This run uses the IHP SG13G2 PDK with a modified .lib file. The gates' delay, capacitance and power values were changed, so the results differ from those of the original IHP SG13G2. The other PDK files (.lef, .gds, wire RC) are unchanged.

==> config.mk <==
export PLATFORM = ihp-sg13g2
export DESIGN_NAME = x2c_ctrl_arb
export DESIGN_NICKNAME = d
export VERILOG_FILES = /design/src/rtl/x2c_pkg.sv /design/src/rtl/x2c_rr_pick.sv /design/src/rtl/x2c_ctrl_arb.sv
export SDC_FILE = /design/constraint.sdc
export NUM_CORES = 1
export LEC_CHECK = 0
export BUFFER_PORTS_ARGS = -buffer_cell sg13g2_buf_4
export CORE_UTILIZATION = 43
export DETAILED_ROUTE_END_ITERATION = 8
export GPL_ROUTABILITY_DRIVEN = 0
export LIB_FILES = /design/modified/sg13g2_stdcell_typ_1p20V_25C.lib
export MAX_ROUTING_LAYER = Metal4
export PLACE_DENSITY = 0.86
export SYNTH_ARGS = -nofsm -noshare
export SYNTH_HDL_FRONTEND = slang
export SYNTH_SLANG_ARGS = --single-unit
==> constraint.sdc <==
create_clock -name clk -period 1.8 [get_ports clk]
set_clock_uncertainty 0.05 [all_clocks]
set_input_delay 0.09 -clock clk [delete_from_list [all_inputs] [get_ports clk]]
set_output_delay 0.09 -clock clk [all_outputs]
set_load 0.005 [all_outputs]
==> src/rtl/x2c_pkg.sv <==
// ---------------------------------------------------------------------------
// x2c_pkg : shared arbiter state encoding and control-lane width
// Rev 1.0
// ---------------------------------------------------------------------------
`default_nettype none

package x2c_pkg;

  localparam int unsigned X2C_WIDTH = 32;

  typedef enum logic [0:0] {
    ST_IDLE = 1'b0,
    ST_XFER = 1'b1
  } x2c_state_e;

endpackage

`default_nettype wire

==> src/rtl/x2c_rr_pick.sv <==
// ---------------------------------------------------------------------------
// x2c_rr_pick : combinational round-robin picker, search starts at last+1
// Rev 1.0
// ---------------------------------------------------------------------------
`default_nettype none

module x2c_rr_pick #(
  parameter int unsigned NREQ = 4,
  parameter int unsigned IDXW = $clog2(NREQ)
) (
  input  logic [NREQ-1:0] req,
  input  logic [IDXW-1:0] last_gnt,
  output logic [IDXW-1:0] gnt,
  output logic            any
);

  logic            found;
  logic [IDXW-1:0] idx;

  always_comb begin
    gnt   = '0;
    found = 1'b0;
    idx   = '0;
    any   = |req;
    for (int unsigned k = 1; k <= NREQ; k++) begin
      idx = IDXW'((32'(last_gnt) + k) % NREQ);
      if (!found && req[idx]) begin
        gnt   = idx;
        found = 1'b1;
      end
    end
  end

endmodule

`default_nettype wire

==> src/rtl/x2c_ctrl_arb.sv <==
// ---------------------------------------------------------------------------
// x2c_ctrl_arb : round-robin descriptor arbiter feeding an external control FIFO
// Rev 1.0
// ---------------------------------------------------------------------------
`default_nettype none

module x2c_ctrl_arb
  import x2c_pkg::*;
#(
  parameter int unsigned NREQ   = 4,
  parameter int unsigned WIDTH  = X2C_WIDTH,
  parameter int unsigned MAXLEN = 16
) (
  input  logic                     clk,
  input  logic                     reset,
  input  logic [NREQ-1:0]          req_valid,
  input  logic [NREQ*WIDTH-1:0]    req_data,
  input  logic [NREQ-1:0]          req_last,
  output logic [NREQ-1:0]          req_ready,
  output logic                     fifo_wrreq,
  output logic [WIDTH-1:0]         fifo_data,
  input  logic                     fifo_full,
  output logic [$clog2(NREQ)-1:0]  gnt_id,
  output logic                     busy,
  output logic                     err_len,
  input  logic                     err_clr
);

  localparam int unsigned IDXW = $clog2(NREQ);
  localparam int unsigned CNTW = $clog2(MAXLEN) + 1;

  x2c_state_e      state_q, state_d;
  logic [IDXW-1:0] gnt_q, gnt_d;
  logic [IDXW-1:0] last_gnt_q, last_gnt_d;
  logic [CNTW-1:0] cnt_q, cnt_d;
  logic            err_q, err_d;

  logic [IDXW-1:0] pick_idx;
  logic            pick_any;
  logic            active;
  logic            wr;
  logic            at_max;
  logic            term;

  x2c_rr_pick #(
    .NREQ (NREQ),
    .IDXW (IDXW)
  ) u_pick (
    .req      (req_valid),
    .last_gnt (last_gnt_q),
    .gnt      (pick_idx),
    .any      (pick_any)
  );

  // Reset gates the datapath combinationally so nothing leaks out in the reset cycle.
  always_comb begin
    active     = (state_q == ST_XFER) && !reset;
    wr         = active && req_valid[gnt_q] && !fifo_full;
    at_max     = (cnt_q == CNTW'(MAXLEN - 1));
    term       = wr && (req_last[gnt_q] || at_max);

    req_ready  = '0;
    if (active) req_ready[gnt_q] = ~fifo_full;
    fifo_wrreq = wr;
    fifo_data  = active ? req_data[gnt_q*WIDTH +: WIDTH] : '0;
    gnt_id     = reset ? '0 : gnt_q;
    busy       = active;
    err_len    = err_q && !reset;

    state_d    = state_q;
    gnt_d      = gnt_q;
    last_gnt_d = last_gnt_q;
    cnt_d      = cnt_q;
    case (state_q)
      ST_IDLE: begin
        if (pick_any) begin
          state_d = ST_XFER;
          gnt_d   = pick_idx;
          cnt_d   = '0;
        end
      end
      ST_XFER: begin
        if (wr) cnt_d = cnt_q + 1'b1;
        if (term) begin
          state_d    = ST_IDLE;
          last_gnt_d = gnt_q;
        end
      end
      default: state_d = ST_IDLE;
    endcase

    // A length overrun outranks a simultaneous clear.
    err_d = err_q;
    if (wr && !req_last[gnt_q] && at_max) err_d = 1'b1;
    else if (err_clr)                     err_d = 1'b0;
  end

  always_ff @(posedge clk) begin
    if (reset) begin
      state_q    <= ST_IDLE;
      gnt_q      <= '0;
      last_gnt_q <= IDXW'(NREQ - 1);
      cnt_q      <= '0;
      err_q      <= 1'b0;
    end else begin
      state_q    <= state_d;
      gnt_q      <= gnt_d;
      last_gnt_q <= last_gnt_d;
      cnt_q      <= cnt_d;
      err_q      <= err_d;
    end
  end

endmodule

`default_nettype wire

==> ihp-sg13g2_excerpts/config.mk <==
# Some lines of ihp-sg13g2/config.mk
# The design's config.mk overrides what is set with ?=.
export DONT_USE_CELLS += \
sg13g2_lgcp_1 \
sg13g2_sighold \
sg13g2_slgcp_1 \
sg13g2_dfrbp_2
export MIN_ROUTING_LAYER    ?= Metal2
export MAX_ROUTING_LAYER    ?= Metal5
==> ihp-sg13g2_excerpts/tech.lef <==
# Some lines of ihp-sg13g2/lef/sg13g2_tech.lef
LAYER Metal2
  TYPE ROUTING ;
  DIRECTION VERTICAL ;
  PITCH 0.48 ;
  WIDTH 0.20 ;
END Metal2
LAYER Metal3
  TYPE ROUTING ;
  DIRECTION HORIZONTAL ;
  PITCH 0.42 ;
  WIDTH 0.20 ;
END Metal3
LAYER Metal4
  TYPE ROUTING ;
  DIRECTION VERTICAL ;
  PITCH 0.48 ;
  WIDTH 0.20 ;
END Metal4
LAYER Metal5
  TYPE ROUTING ;
  DIRECTION HORIZONTAL ;
  PITCH 0.42 ;
  WIDTH 0.20 ;
END Metal5
# Some lines of ihp-sg13g2/lef/sg13g2_stdcell.lef
SITE CoreSite
  CLASS CORE ;
  SIZE 0.48 BY 3.78 ;
END CoreSite
==> ihp-sg13g2_excerpts/setRC.tcl <==
# Some lines of ihp-sg13g2/setRC.tcl
# Resistance in kohm and capacitance in pF, per um of wire. Final timing uses extracted values instead.
set_layer_rc -layer Metal2 -resistance 2.53519E-03 -capacitance 1.69121E-04
set_layer_rc -layer Metal3 -resistance 1.54329E-03 -capacitance 1.82832E-04
set_layer_rc -layer Metal4 -resistance 6.31424E-04 -capacitance 1.66454E-04
set_layer_rc -layer Metal5 -resistance 6.84051E-04 -capacitance 8.57431E-05
set_wire_rc -signal -resistance 2.07259E-03 -capacitance 1.73072E-04
set_wire_rc -clock -resistance 2.48603E-03 -capacitance 1.44812E-04
==> ihp-sg13g2_excerpts/modified/cells.lib <==
/* Modified .lib (not the original IHP SG13G2 values) */
/* Excerpt of the modified library that the flow read. Cells: for some kinds of gate, the type with
   the most total area after synthesis of run 1. It also covers part of the worst setup path after
   layout of run 1. Delay tables are given for some arcs of that path, cut to the rows and columns
   near its slews and loads. The other tables are samples, cut to their first index points. Other
   cells, attributes and tables are omitted. */
/* /design/modified/sg13g2_stdcell_typ_1p20V_25C.lib (modified) */
library (sg13g2_stdcell_typ_1p20V_25C) {
  delay_model : table_lookup;
  capacitive_load_unit (1,pf);
  leakage_power_unit : "1pW";
  time_unit : "1ns";
  voltage_unit : "1V";
  nom_voltage : 1.2;
  power_lut_template (POWER_7x7ds1) {
    variable_1 : input_transition_time;
    variable_2 : total_output_net_capacitance;
  }
  lu_table_template (TIMING_DELAY_7x7ds1) {
    variable_1 : input_net_transition;
    variable_2 : total_output_net_capacitance;
  }
  power_lut_template (passive_POWER_7x1ds1) {
    variable_1 : input_transition_time;
  }
  cell (sg13g2_a21oi_1) {
    area : 9.072;
    cell_leakage_power : 119.056;
    pin (Y) {
      direction : "output";
      function : "!((A1*A2)+B1)";
      timing () {
        related_pin : "A1";
        timing_sense : negative_unate;
        timing_type : combinational;
        cell_rise (TIMING_DELAY_7x7ds1) {
          index_1 ("0.0186, 0.0966");
          index_2 ("0.001, 0.0234, 0.039");
          values ( \
            "0.0445647, 0.169768, 0.255299", \
            "0.0690154, 0.200604, 0.286538" \
          );
        }
      }
    }
    pin (A1) {
      direction : "input";
      capacitance : 0.00268239;
    }
    pin (A2) {
      direction : "input";
      capacitance : 0.00271405;
    }
    pin (B1) {
      direction : "input";
      capacitance : 0.00256168;
    }
  }
  cell (sg13g2_and2_1) {
    area : 9.072;
    cell_leakage_power : 81.1899;
    pin (X) {
      direction : "output";
      function : "(A*B)";
      timing () {
        related_pin : "A";
        timing_sense : positive_unate;
        timing_type : combinational;
        cell_rise (TIMING_DELAY_7x7ds1) {
          index_1 ("0.0186, 0.0966, 0.174");
          index_2 ("0.001, 0.0234");
          values ( \
            "0.0643086, 0.13103", \
            "0.0955326, 0.163198", \
            "0.116023, 0.184489" \
          );
        }
      }
      internal_power () {
        related_pin : "B";
        rise_power (POWER_7x7ds1) {
          index_1 ("0.0186, 0.0966");
          index_2 ("0.001, 0.0234");
          values ( \
            "0.00651595, 0.00685155", \
            "0.00631038, 0.0066108" \
          );
        }
      }
    }
    pin (A) {
      direction : "input";
      capacitance : 0.00205947;
    }
    pin (B) {
      direction : "input";
      capacitance : 0.00205426;
    }
  }
  cell (sg13g2_buf_1) {
    area : 7.2576;
    cell_leakage_power : 79.4282;
    pin (X) {
      direction : "output";
      function : "A";
      timing () {
        related_pin : "A";
        timing_sense : positive_unate;
        timing_type : combinational;
        cell_rise (TIMING_DELAY_7x7ds1) {
          index_1 ("0.0186, 0.0966, 0.174, 0.3294, 0.6408");
          index_2 ("0.039, 0.0648");
          values ( \
            "0.114402, 0.16619", \
            "0.13887, 0.190577", \
            "0.154327, 0.206121", \
            "0.177254, 0.228814", \
            "0.210324, 0.261819" \
          );
        }
      }
    }
    pin (A) {
      direction : "input";
      capacitance : 0.00172018;
    }
  }
  cell (sg13g2_buf_4) {
    area : 14.5152;
    pin (X) {
      direction : "output";
      function : "A";
      timing () {
        related_pin : "A";
        timing_sense : positive_unate;
        timing_type : combinational;
        cell_rise (TIMING_DELAY_7x7ds1) {
          index_1 ("0.0186, 0.0966, 0.174");
          index_2 ("0.001, 0.0936");
          values ( \
            "0.0510211, 0.10546", \
            "0.0810446, 0.136335", \
            "0.10229, 0.15936" \
          );
        }
      }
    }
    pin (A) {
      direction : "input";
      capacitance : 0.00281363;
    }
  }
  cell (sg13g2_dfrbpq_1) {
    area : 48.9888;
    cell_leakage_power : 285.889;
    pin (Q) {
      direction : "output";
      function : "IQ";
      timing () {
        related_pin : "CLK";
        timing_sense : non_unate;
        timing_type : rising_edge;
        cell_rise (TIMING_DELAY_7x7ds1) {
          index_1 ("0.0186, 0.0966");
          index_2 ("0.039, 0.0648");
          values ( \
            "0.156274, 0.198678", \
            "0.178849, 0.221041" \
          );
        }
      }
    }
    pin (CLK) {
      direction : "input";
      capacitance : 0.00279738;
      internal_power () {
        rise_power (passive_POWER_7x1ds1) {
          index_1 ("0.0186, 0.0966, 0.174");
          values ( \
            "0.00751182, 0.00724914, 0.00726709" \
          );
        }
      }
    }
    pin (D) {
      direction : "input";
      capacitance : 0.00143382;
    }
    pin (RESET_B) {
      direction : "input";
      capacitance : 0.00513753;
    }
    ff (IQ,IQN) {
      clear : "RESET_B'";
      clocked_on : "CLK";
      next_state : "D";
    }
  }
  cell (sg13g2_inv_1) {
    area : 5.4432;
    cell_leakage_power : 69.3035;
    pin (Y) {
      direction : "output";
      function : "!(A)";
      timing () {
        related_pin : "A";
        timing_sense : negative_unate;
        timing_type : combinational;
        cell_fall (TIMING_DELAY_7x7ds1) {
          index_1 ("0.174, 0.3294");
          index_2 ("0.001, 0.0234");
          values ( \
            "0.0448621, 0.135187", \
            "0.0569316, 0.180528" \
          );
        }
      }
    }
    pin (A) {
      direction : "input";
      capacitance : 0.00298215;
    }
  }
  cell (sg13g2_mux4_1) {
    area : 38.1024;
    cell_leakage_power : 544.021;
    pin (X) {
      direction : "output";
      function : "(A0*(!S0*!S1))+(A1*(S0*!S1))+(A2*(!S0*S1))+(A3*(S0*S1))";
      timing () {
        related_pin : "A0";
        timing_sense : positive_unate;
        timing_type : combinational;
        cell_rise (TIMING_DELAY_7x7ds1) {
          index_1 ("0.0186, 0.0966");
          index_2 ("0.001, 0.0234");
          values ( \
            "0.0797459, 0.125962", \
            "0.0988587, 0.145153" \
          );
        }
      }
      internal_power () {
        related_pin : "S1";
        rise_power (POWER_7x7ds1) {
          index_1 ("0.0186, 0.0966");
          index_2 ("0.001, 0.0234, 0.039");
          values ( \
            "0.00513116, 0.00533761, 0.00536915", \
            "0.00533361, 0.00558367, 0.00560009" \
          );
        }
      }
    }
    pin (A0) {
      direction : "input";
      capacitance : 0.00228157;
    }
    pin (A1) {
      direction : "input";
      capacitance : 0.00226299;
    }
    pin (A2) {
      direction : "input";
      capacitance : 0.00228046;
    }
    pin (A3) {
      direction : "input";
      capacitance : 0.0023311;
    }
    pin (S0) {
      direction : "input";
      capacitance : 0.006764;
    }
    pin (S1) {
      direction : "input";
      capacitance : 0.0041148;
    }
  }
  cell (sg13g2_nand2_1) {
    area : 7.2576;
    cell_leakage_power : 100.745;
    pin (Y) {
      direction : "output";
      function : "!(A*B)";
      timing () {
        related_pin : "A";
        timing_sense : negative_unate;
        timing_type : combinational;
        cell_rise (TIMING_DELAY_7x7ds1) {
          index_1 ("0.0186, 0.0966, 0.174");
          index_2 ("0.001, 0.0234");
          values ( \
            "0.0229452, 0.0877289", \
            "0.0441427, 0.130808", \
            "0.0547211, 0.164941" \
          );
        }
      }
    }
    pin (A) {
      direction : "input";
      capacitance : 0.00288593;
    }
    pin (B) {
      direction : "input";
      capacitance : 0.00297812;
    }
  }
  cell (sg13g2_nor4_1) {
    area : 10.8864;
    cell_leakage_power : 55.8666;
    pin (Y) {
      direction : "output";
      function : "!(A+B+C+D)";
      timing () {
        related_pin : "A";
        timing_sense : negative_unate;
        timing_type : combinational;
        cell_rise (TIMING_DELAY_7x7ds1) {
          index_1 ("0.0186, 0.0966, 0.174");
          index_2 ("0.001, 0.0234");
          values ( \
            "0.0834264, 0.275473", \
            "0.101636, 0.294245", \
            "0.113769, 0.308147" \
          );
        }
      }
    }
    pin (A) {
      direction : "input";
      capacitance : 0.00322569;
    }
    pin (B) {
      direction : "input";
      capacitance : 0.00324324;
    }
    pin (C) {
      direction : "input";
      capacitance : 0.00321012;
    }
    pin (D) {
      direction : "input";
      capacitance : 0.0030592;
    }
  }
  cell (sg13g2_o21ai_1) {
    area : 9.072;
    cell_leakage_power : 134.238;
    pin (Y) {
      direction : "output";
      function : "!((A1+A2)*B1)";
      timing () {
        related_pin : "A1";
        timing_sense : negative_unate;
        timing_type : combinational;
        cell_rise (TIMING_DELAY_7x7ds1) {
          index_1 ("0.0186, 0.0966, 0.174");
          index_2 ("0.001, 0.0234, 0.039");
          values ( \
            "0.0541416, 0.181138, 0.268097", \
            "0.0772321, 0.207386, 0.294574", \
            "0.092246, 0.22985, 0.317357" \
          );
        }
      }
    }
    pin (A1) {
      direction : "input";
      capacitance : 0.00377614;
    }
    pin (A2) {
      direction : "input";
      capacitance : 0.00374147;
    }
    pin (B1) {
      direction : "input";
      capacitance : 0.00359479;
    }
  }
  cell (sg13g2_or4_1) {
    area : 14.5152;
    cell_leakage_power : 78.1887;
    pin (X) {
      direction : "output";
      function : "(A+B+C+D)";
      timing () {
        related_pin : "A";
        timing_sense : positive_unate;
        timing_type : combinational;
        cell_rise (TIMING_DELAY_7x7ds1) {
          index_1 ("0.0186, 0.0966, 0.174");
          index_2 ("0.001, 0.0234");
          values ( \
            "0.074305, 0.15091", \
            "0.121693, 0.19813", \
            "0.154439, 0.232234" \
          );
        }
      }
    }
    pin (A) {
      direction : "input";
      capacitance : 0.00258785;
    }
    pin (B) {
      direction : "input";
      capacitance : 0.00249715;
    }
    pin (C) {
      direction : "input";
      capacitance : 0.00246439;
    }
    pin (D) {
      direction : "input";
      capacitance : 0.00238229;
    }
  }
  cell (sg13g2_tiehi) {
    area : 7.2576;
    cell_leakage_power : 38.9043;
    pin (L_HI) {
      direction : "output";
      function : "1";
    }
  }
}
# results with the modified .lib
# Cells and area after synthesis of run 1, for the excerpt's cell types
synth_cells_by_type:
  columns: ["lib_cell", "n", "total_area_um2"]
  rows:
  - ["mux4_1", 34, 1295.5]
  - ["dfrbpq_1", 11, 538.9]
  - ["and2_1", 33, 299.4]
  - ["o21ai_1", 8, 72.6]
  - ["buf_1", 8, 58.1]
  - ["nand2_1", 8, 58.1]
  - ["nor4_1", 5, 54.4]
  - ["inv_1", 9, 49.0]
  - ["a21oi_1", 4, 36.3]
  - ["buf_4", 1, 14.5]
  - ["or4_1", 1, 14.5]
  - ["tiehi", 1, 7.3]
  - ["other types (18)", 45, 478.9]
  - ["total", 168, 2977.4]

# Slew, load and delay along the final worst setup path of run 1
# Extracted parasitics: loads include the wires, and delays are computed at the effective capacitance, not at the whole load.
layout_path_start:
  path_type: "flip-flop to output port"
  launch_clk_at_ns: 0.1180
layout_path_arcs:
  columns: ["lib_cell", "arc", "edge_in_out", "input_wire_delay_ns", "input_transition_ns", "fanout", "load_pF", "arc_delay_ns", "out_arrival_ns"]
  rows:
  - ["dfrbpq_1", "CLK->Q", "rise->rise", 0.0000, 0.0311, 8, 0.0532, 0.1826, 0.3005]
  - ["buf_1", "A->X", "rise->rise", 0.0002, 0.1297, 8, 0.0607, 0.1884, 0.4892]
  - ["buf_1", "A->X", "rise->rise", 0.0005, 0.1810, 8, 0.0616, 0.2002, 0.6899]
  - ["inv_1", "A->Y", "rise->fall", 0.0002, 0.1835, 4, 0.0168, 0.1108, 0.8009]
  - ["nor4_1", "A->Y", "fall->rise", 0.0000, 0.0850, 1, 0.0076, 0.1552, 0.9561]
  - ["buf_4", "A->X", "rise->rise", 0.0001, 0.1344, 1, 0.0081, 0.0958, 1.0520]
layout_capture:
  arrival_ns: 1.0521
  required_ns: 1.6600
  setup_slack_ns: 0.6079

# results with the modified .lib
==> impl_metrics.py, run 1 <==
metrics = {
    "global_routing": {
        "antenna_found_initial": 0,
        "grt_pass1_wl_um": 18000,
        "gr-total-overflow": 0,
        "grt_usage": 0.170,
        "grt_max_degree": 9,
        "first_global_vias": 2177,
    },
    "detailed_routing": {
        "dr.pass1.iters": 4,
        "drt-initial-drc-count": 164,
        "drcViolationCount": 0,
        "ant_nets": 0,
        "drt-total-wl_um": 12900,
        "wl_metal3_um": 4960,
        "vias_per_cell": 5.80,
        "wl_metal2_um": 7650,
        "metal4WireLength_um": 328,
        "vias": 2110,
        "drt-wirelength-per-cell_um": 35.6,
    },
    "sta": {
        "setup_violations": 0,
        "rsz0062_at_grt": "no",
        "drv_fanout": 0,
        "worstMarginPinSlew_ns": 0.348,
        "whs_ns": 0.0826,
        "hold_viol": 0,
        "fin_crit_sh": 0.662,
        "max_slew_margin": 0.861,
        "fmax_mhz": 839,
        "period_needed_ns": 1.19,
        "slew_viol_final": 0,
        "final.setup.tns_ns": 0,
    },
    "floorplan": {
        "ios": 181,
        "design.die.area_sq_um": 14000,
        "core_sq_um": 6550,
        "fp.dieW_um": 118,
        "initial_core_util": 0.454,
        "rows": 21,
        "chipHeight_um": 118,
        "num_tap_cells": 0,
    },
    "min_path": {
        "hp-class": "in -> reg",
        "holdPathEnd": "err_q",
        "min_path_cells": 3,
        "hold_path_startpoint": "err_clr",
    },
    "critical_path": {
        "reg2reg_to": "state_q",
        "end_kind": "primary output",
        "crit_required_ns": 1.66,
        "ff2ff_path_depth": 6,
        "path_class": "reg -> out",
        "start_kind": "register",
        "worstPathMaxFanout": 8,
        "ff2ff_setup_slack_ns": 0.77,
        "arrival_ns": 1.05,
        "reg2reg_from": "state_q",
    },
    "power": {
        "peakVddDrop_v": 0.00318,
        "power.density_nw_per_um2": 143,
        "p_leak_uw": 0.0945,
    },
    "clocking": {
        "ctsResizeCount": 0,
        "clockRootBuffer": "buf_4",
        "clk_path_buf_depth": 2,
        "cts_hold_buf": 0,
        "post-cts-setup-buffers": 0,
        "clk_pin_slew_ns": 0.03,
        "clk_latency_ns": 0.12,
        "cts_sinks": 11,
        "cts-buffers-inserted": 3,
        "cts_tree": "done",
        "ctsHtreeMaxLevel": 1,
    },
    "synth": {
        "synth_area_per_cell_sq_um": 17.7,
        "synth_flop_cell": "dfrbpq_1",
        "ys_seq_elements": 11,
        "ys_seq_area_frac": 0.181,
        "syn_inst": 168,
        "syn_area_sq_um": 2980,
        "ys_warn_count": 1,
        "ys_types": 30,
    },
    "run_status": {
        "outcome": "completed",
    },
    "layout": {
        "diodes": 0,
        "nFillCells": 226,
        "nets": 505,
        "drive_above_1_share": 0.514,
        "final_cell_mix": "183 x buf_4, 34 x mux4_1, 33 x and2_1, 17 x buf_1",
        "final_common_cell": "buf_4",
        "area_growth_pct": 91.2,
    },
    "run": {
        "drv_cap": 0,
    },
    "placement": {
        "hpwlAfterDp_um": 12000,
        "io_buffers": 180,
    },
}
==> synth_stat cells (2+ instances only) <==
library cell | n | area (sq um)
buf_1 | 8 | 58.1
nor2b_1 | 5 | 45.4
nand2_1 | 8 | 58.1
buf_2 | 5 | 45.4
a22oi_1 | 2 | 21.7
nor3_1 | 2 | 18.1
o21ai_1 | 8 | 72.6
mux4_1 | 34 | 1300
nand3_1 | 3 | 27.2
nor2_1 | 6 | 43.5
inv_4 | 2 | 21.8
nand2b_1 | 4 | 36.3
dfrbpq_1 | 11 | 539
a21oi_1 | 4 | 36.3
mux2_1 | 2 | 36.3
nand4_1 | 4 | 43.5
a21o_1 | 2 | 25.4
nand3b_1 | 2 | 25.4
and2_1 | 33 | 299
nor4_1 | 5 | 54.4
inv_1 | 9 | 49.0
==> critical path: stages (launching register included) <==
cell and delay [ns]:
dfrbpq_1 0.18, buf_1 0.19, buf_1 0.20, inv_1 0.11
nor4_1 0.16, buf_4 0.10
==> how the worst max path moves through the flow <==
stage | endpoint | slack, ns | cells past startpoint | startpoint
after floorplan | state_q | 1.05 | 9 | reset
after global placement | req_ready[1] | 0.78 | 5 | gnt_q[0]
after detailed placement | req_ready[3] | 0.73 | 5 | gnt_q[0]
after CTS | req_ready[3] | 0.60 | 5 | gnt_q[0]
after global routing | fifo_data[30] | 0.54 | 7 | gnt_q[1]
final | req_ready[3] | 0.61 | 5 | gnt_q[0]
==> final cells by class <==
cell class	count	area, sq um	share of cell area
clock buffer	3	43.5	0.00765
multi-input combinational	129	2200	0.387
tie	11	79.8	0.0140
sequential	11	539	0.0946
timing repair buffer	197	2740	0.481
clock inverter	1	5.44	0.000956
inverter	12	88.9	0.0156
==> sequential cells by signal (all words and copies together) (netlist names) <==
signal	flops
cnt_q	5
err_q	1
last_gnt_q	2
gnt_q	2
state_q	1
==> report_power, final <==
group	switching [uW]	internal (uW)	total, uW
clock	54.5	42.2	96.7
combinational	177	292	469
sequential	14.0	232	246
total	245	567	812
==> metrics by stage <==
step	worst slack [ns]	util	area, sq um	power [uW]	instances
after global placement	0.776	0.861	5640	700	360
after floorplan	1.05	-	3050	489	178
after CTS	0.598	0.869	5690	812	364
after detailed placement	0.733	0.861	5640	715	360
final	0.608	0.869	5690	812	364
after global routing	0.535	0.869	5690	859	364
==> cells by family (layout without fill, tap and decap cells) <==
family                 after synthesis  count (layout)  share of synthesized area
other                                1              11                    0.00244
multiplexers                        36              36                      0.447
AND/OR/NAND/NOR                     76              76                      0.235
flip-flops                          11              11                      0.181
buffers and inverters               27             213                     0.0774
AO/OA/AOI/OAI                       17              17                     0.0573
==> layer usage <==
metal | up-vias | part of all wire | track usage
Metal5 | - | 0 | -
Metal4 | 0 | 0.025 | 0.00204
Metal3 | 47 | 0.38 | 0.166
Metal2 | 1004 | 0.59 | 0.344
Metal1 | 1059 | - | -
(Power assumes the default switching activity.)
==> run 2, diff against run 1 <==
- CORE_UTILIZATION: 43 -> 36
- PLACE_DENSITY: 0.86 -> 0.76
- clock period: 1.8 -> 1 ns (I/O delays scaled with it)
# results with the modified .lib
==> run 2 against run 1 <==
Core utilization is 14 points lower. Largest power group unchanged. Critical path type unchanged. Sequential cell count stayed put. Worst hold slack worse by 0.029 ns. Critical endpoint is now fifo_data[24]. Global-route usage is 2.0 points lower. Setup slack worse by 0.52 ns. Largest cell class unchanged. Via count is 5.0% lower. Final cell count is 1.4% higher. Design area is 0.89% higher.
==> impl_metrics.py, run 2 (synthesis gave the netlist of run 1 again) <==
metrics = {
    "floorplan": {
        "num_tap_cells": 0,
        "chipHeight_um": 126,
        "rows": 23,
        "initial_core_util": 0.380,
        "design.die.area_sq_um": 15900,
        "ios": 181,
        "core_sq_um": 7850,
        "fp.dieW_um": 126,
    },
    "layout": {
        "seqCellArea_sq_um": 539,
        "final_cell_mix": "183 x buf_4, 34 x mux4_1, 33 x and2_1, 14 x buf_1",
        "diodes": 0,
        "nFillCells": 376,
        "largestRegisters": "cnt_q x5, gnt_q x2, last_gnt_q x2",
        "final_common_cell": "buf_4",
        "multi_input_area_sq_um": 2200,
        "largest_reg_flops": 5,
        "nets": 510,
        "area_growth_pct": 92.9,
        "regMostFlops": "cnt_q",
        "drive_above_1_share": 0.528,
    },
    "detailed_routing": {
        "drt-wirelength-per-cell_um": 34.5,
        "metal4WireLength_um": 227,
        "dr.pass1.iters": 4,
        "drt-initial-drc-count": 273,
        "wl_metal2_um": 7610,
        "ant_nets": 0,
        "wl_metal3_um": 4900,
        "drt-total-wl_um": 12700,
        "vias_per_cell": 5.43,
        "drcViolationCount": 0,
        "vias": 2005,
    },
    "sta": {
        "setup_violations": 0,
        "period_needed_ns": 0.912,
        "layout_setup_ws_ns": 0.0876,
        "max_slew_margin": 0.931,
        "fin_crit_sh": 0.912,
        "drv_fanout": 0,
        "worstMarginPinSlew_ns": 0.172,
        "fmax_mhz": 1100,
        "hold_viol": 0,
        "slew_viol_final": 0,
        "final.setup.tns_ns": 0,
        "rsz0062_at_grt": "no",
    },
    "critical_path": {
        "arrival_ns": 0.81,
        "start_kind": "register",
        "path_class": "reg -> out",
        "ff2ff_path_depth": 5,
        "reg2reg_from": "gnt_q[1]",
        "crit_required_ns": 0.90,
        "worstPathMaxFanout": 7,
        "end_kind": "primary output",
        "crit_start": "gnt_q[1]",
    },
    "run": {
        "drv_cap": 0,
    },
    "clocking": {
        "ctsHtreeMaxLevel": 1,
        "clockRootBuffer": "buf_4",
        "clk_pin_slew_ns": 0.03,
        "cts-buffers-inserted": 3,
        "cts_tree": "done",
        "clk_path_buf_depth": 2,
        "clk_latency_ns": 0.12,
        "cts_hold_buf": 0,
        "cts_sinks": 11,
    },
    "global_routing": {
        "grt_usage": 0.150,
        "gr-total-overflow": 0,
        "first_global_vias": 2215,
        "grt_pass1_wl_um": 18100,
        "antenna_found_initial": 0,
        "grt_max_degree": 9,
    },
    "power": {
        "peakVddDrop_v": 0.00300,
        "p_leak_uw": 0.140,
        "power.density_nw_per_um2": 256,
        "power_uw": 1470,
    },
    "run_status": {
        "outcome": "completed",
    },
    "placement": {
        "pre_cts_slack_ns": 0.115,
        "io_buffers": 180,
        "hpwlAfterDp_um": 11700,
    },
    "min_path": {
        "hold_path_startpoint": "err_clr",
        "min_path_cells": 3,
        "hp-class": "in -> reg",
    },
}
run 2: final cells by class:
class | count | area share
timing repair buffer | 202 | 0.485
multi-input combinational | 129 | 0.383
sequential | 11 | 0.0938
inverter | 12 | 0.0155
tie | 11 | 0.0139
clock buffer | 3 | 0.00758
clock inverter | 1 | 0.000948
run 2: path summary, 6_finish.rpt:
| path | endpoint | slack [ns] |
|---|---|---|
| setup / recovery | fifo_data[24] | 0.09 |
| hold / removal | err_q | 0.05 |
| setup reg to reg | cnt_q[3] | 0.16 |
| hold reg to reg | cnt_q[0] | 0.19 |
run 2: where the power goes:
| part | internal [uW] | switching, uW |
|---|---|---|
| Sequential | 418 | 25.0 |
| Combinational | 533 | 312 |
| Clock | 76.1 | 104 |
run 2: what timing repair did:
action	in CTS	in global routing
endpoints found under the hold margin	0	0
pin swaps	0	1
setup buffers	0	1
gates resized for setup	1	5
endpoints found under the setup margin	7	14
run 2: layer usage:
metal	share of wire	vias up	track usage
Metal5	0	-	-
Metal3	0.38	43	0.146
Metal2	0.60	897	0.302
Metal1	-	1065	-
Metal4	0.018	0	0.00330
run 2: worst max-delay path, cell delays in order, from the launching register on:
cell,delay [ns]
dfrbpq_1,0.17
buf_1,0.14
buf_1,0.15
mux4_1,0.08
and2_1,0.09
buf_4,0.07
run 2: metrics by stage:
step	hold WS [ns]	std cells	area, sq um	utilization
2_1_floorplan	0.0720	178	3050	-
3_3_place_gp	0.174	364	5680	0.724
3_5_place_dp	0.181	364	5680	0.724
4_1_cts	0.0553	368	5730	0.730
5_1_grt	0.0588	369	5740	0.732
6_report	0.0538	369	5740	0.732
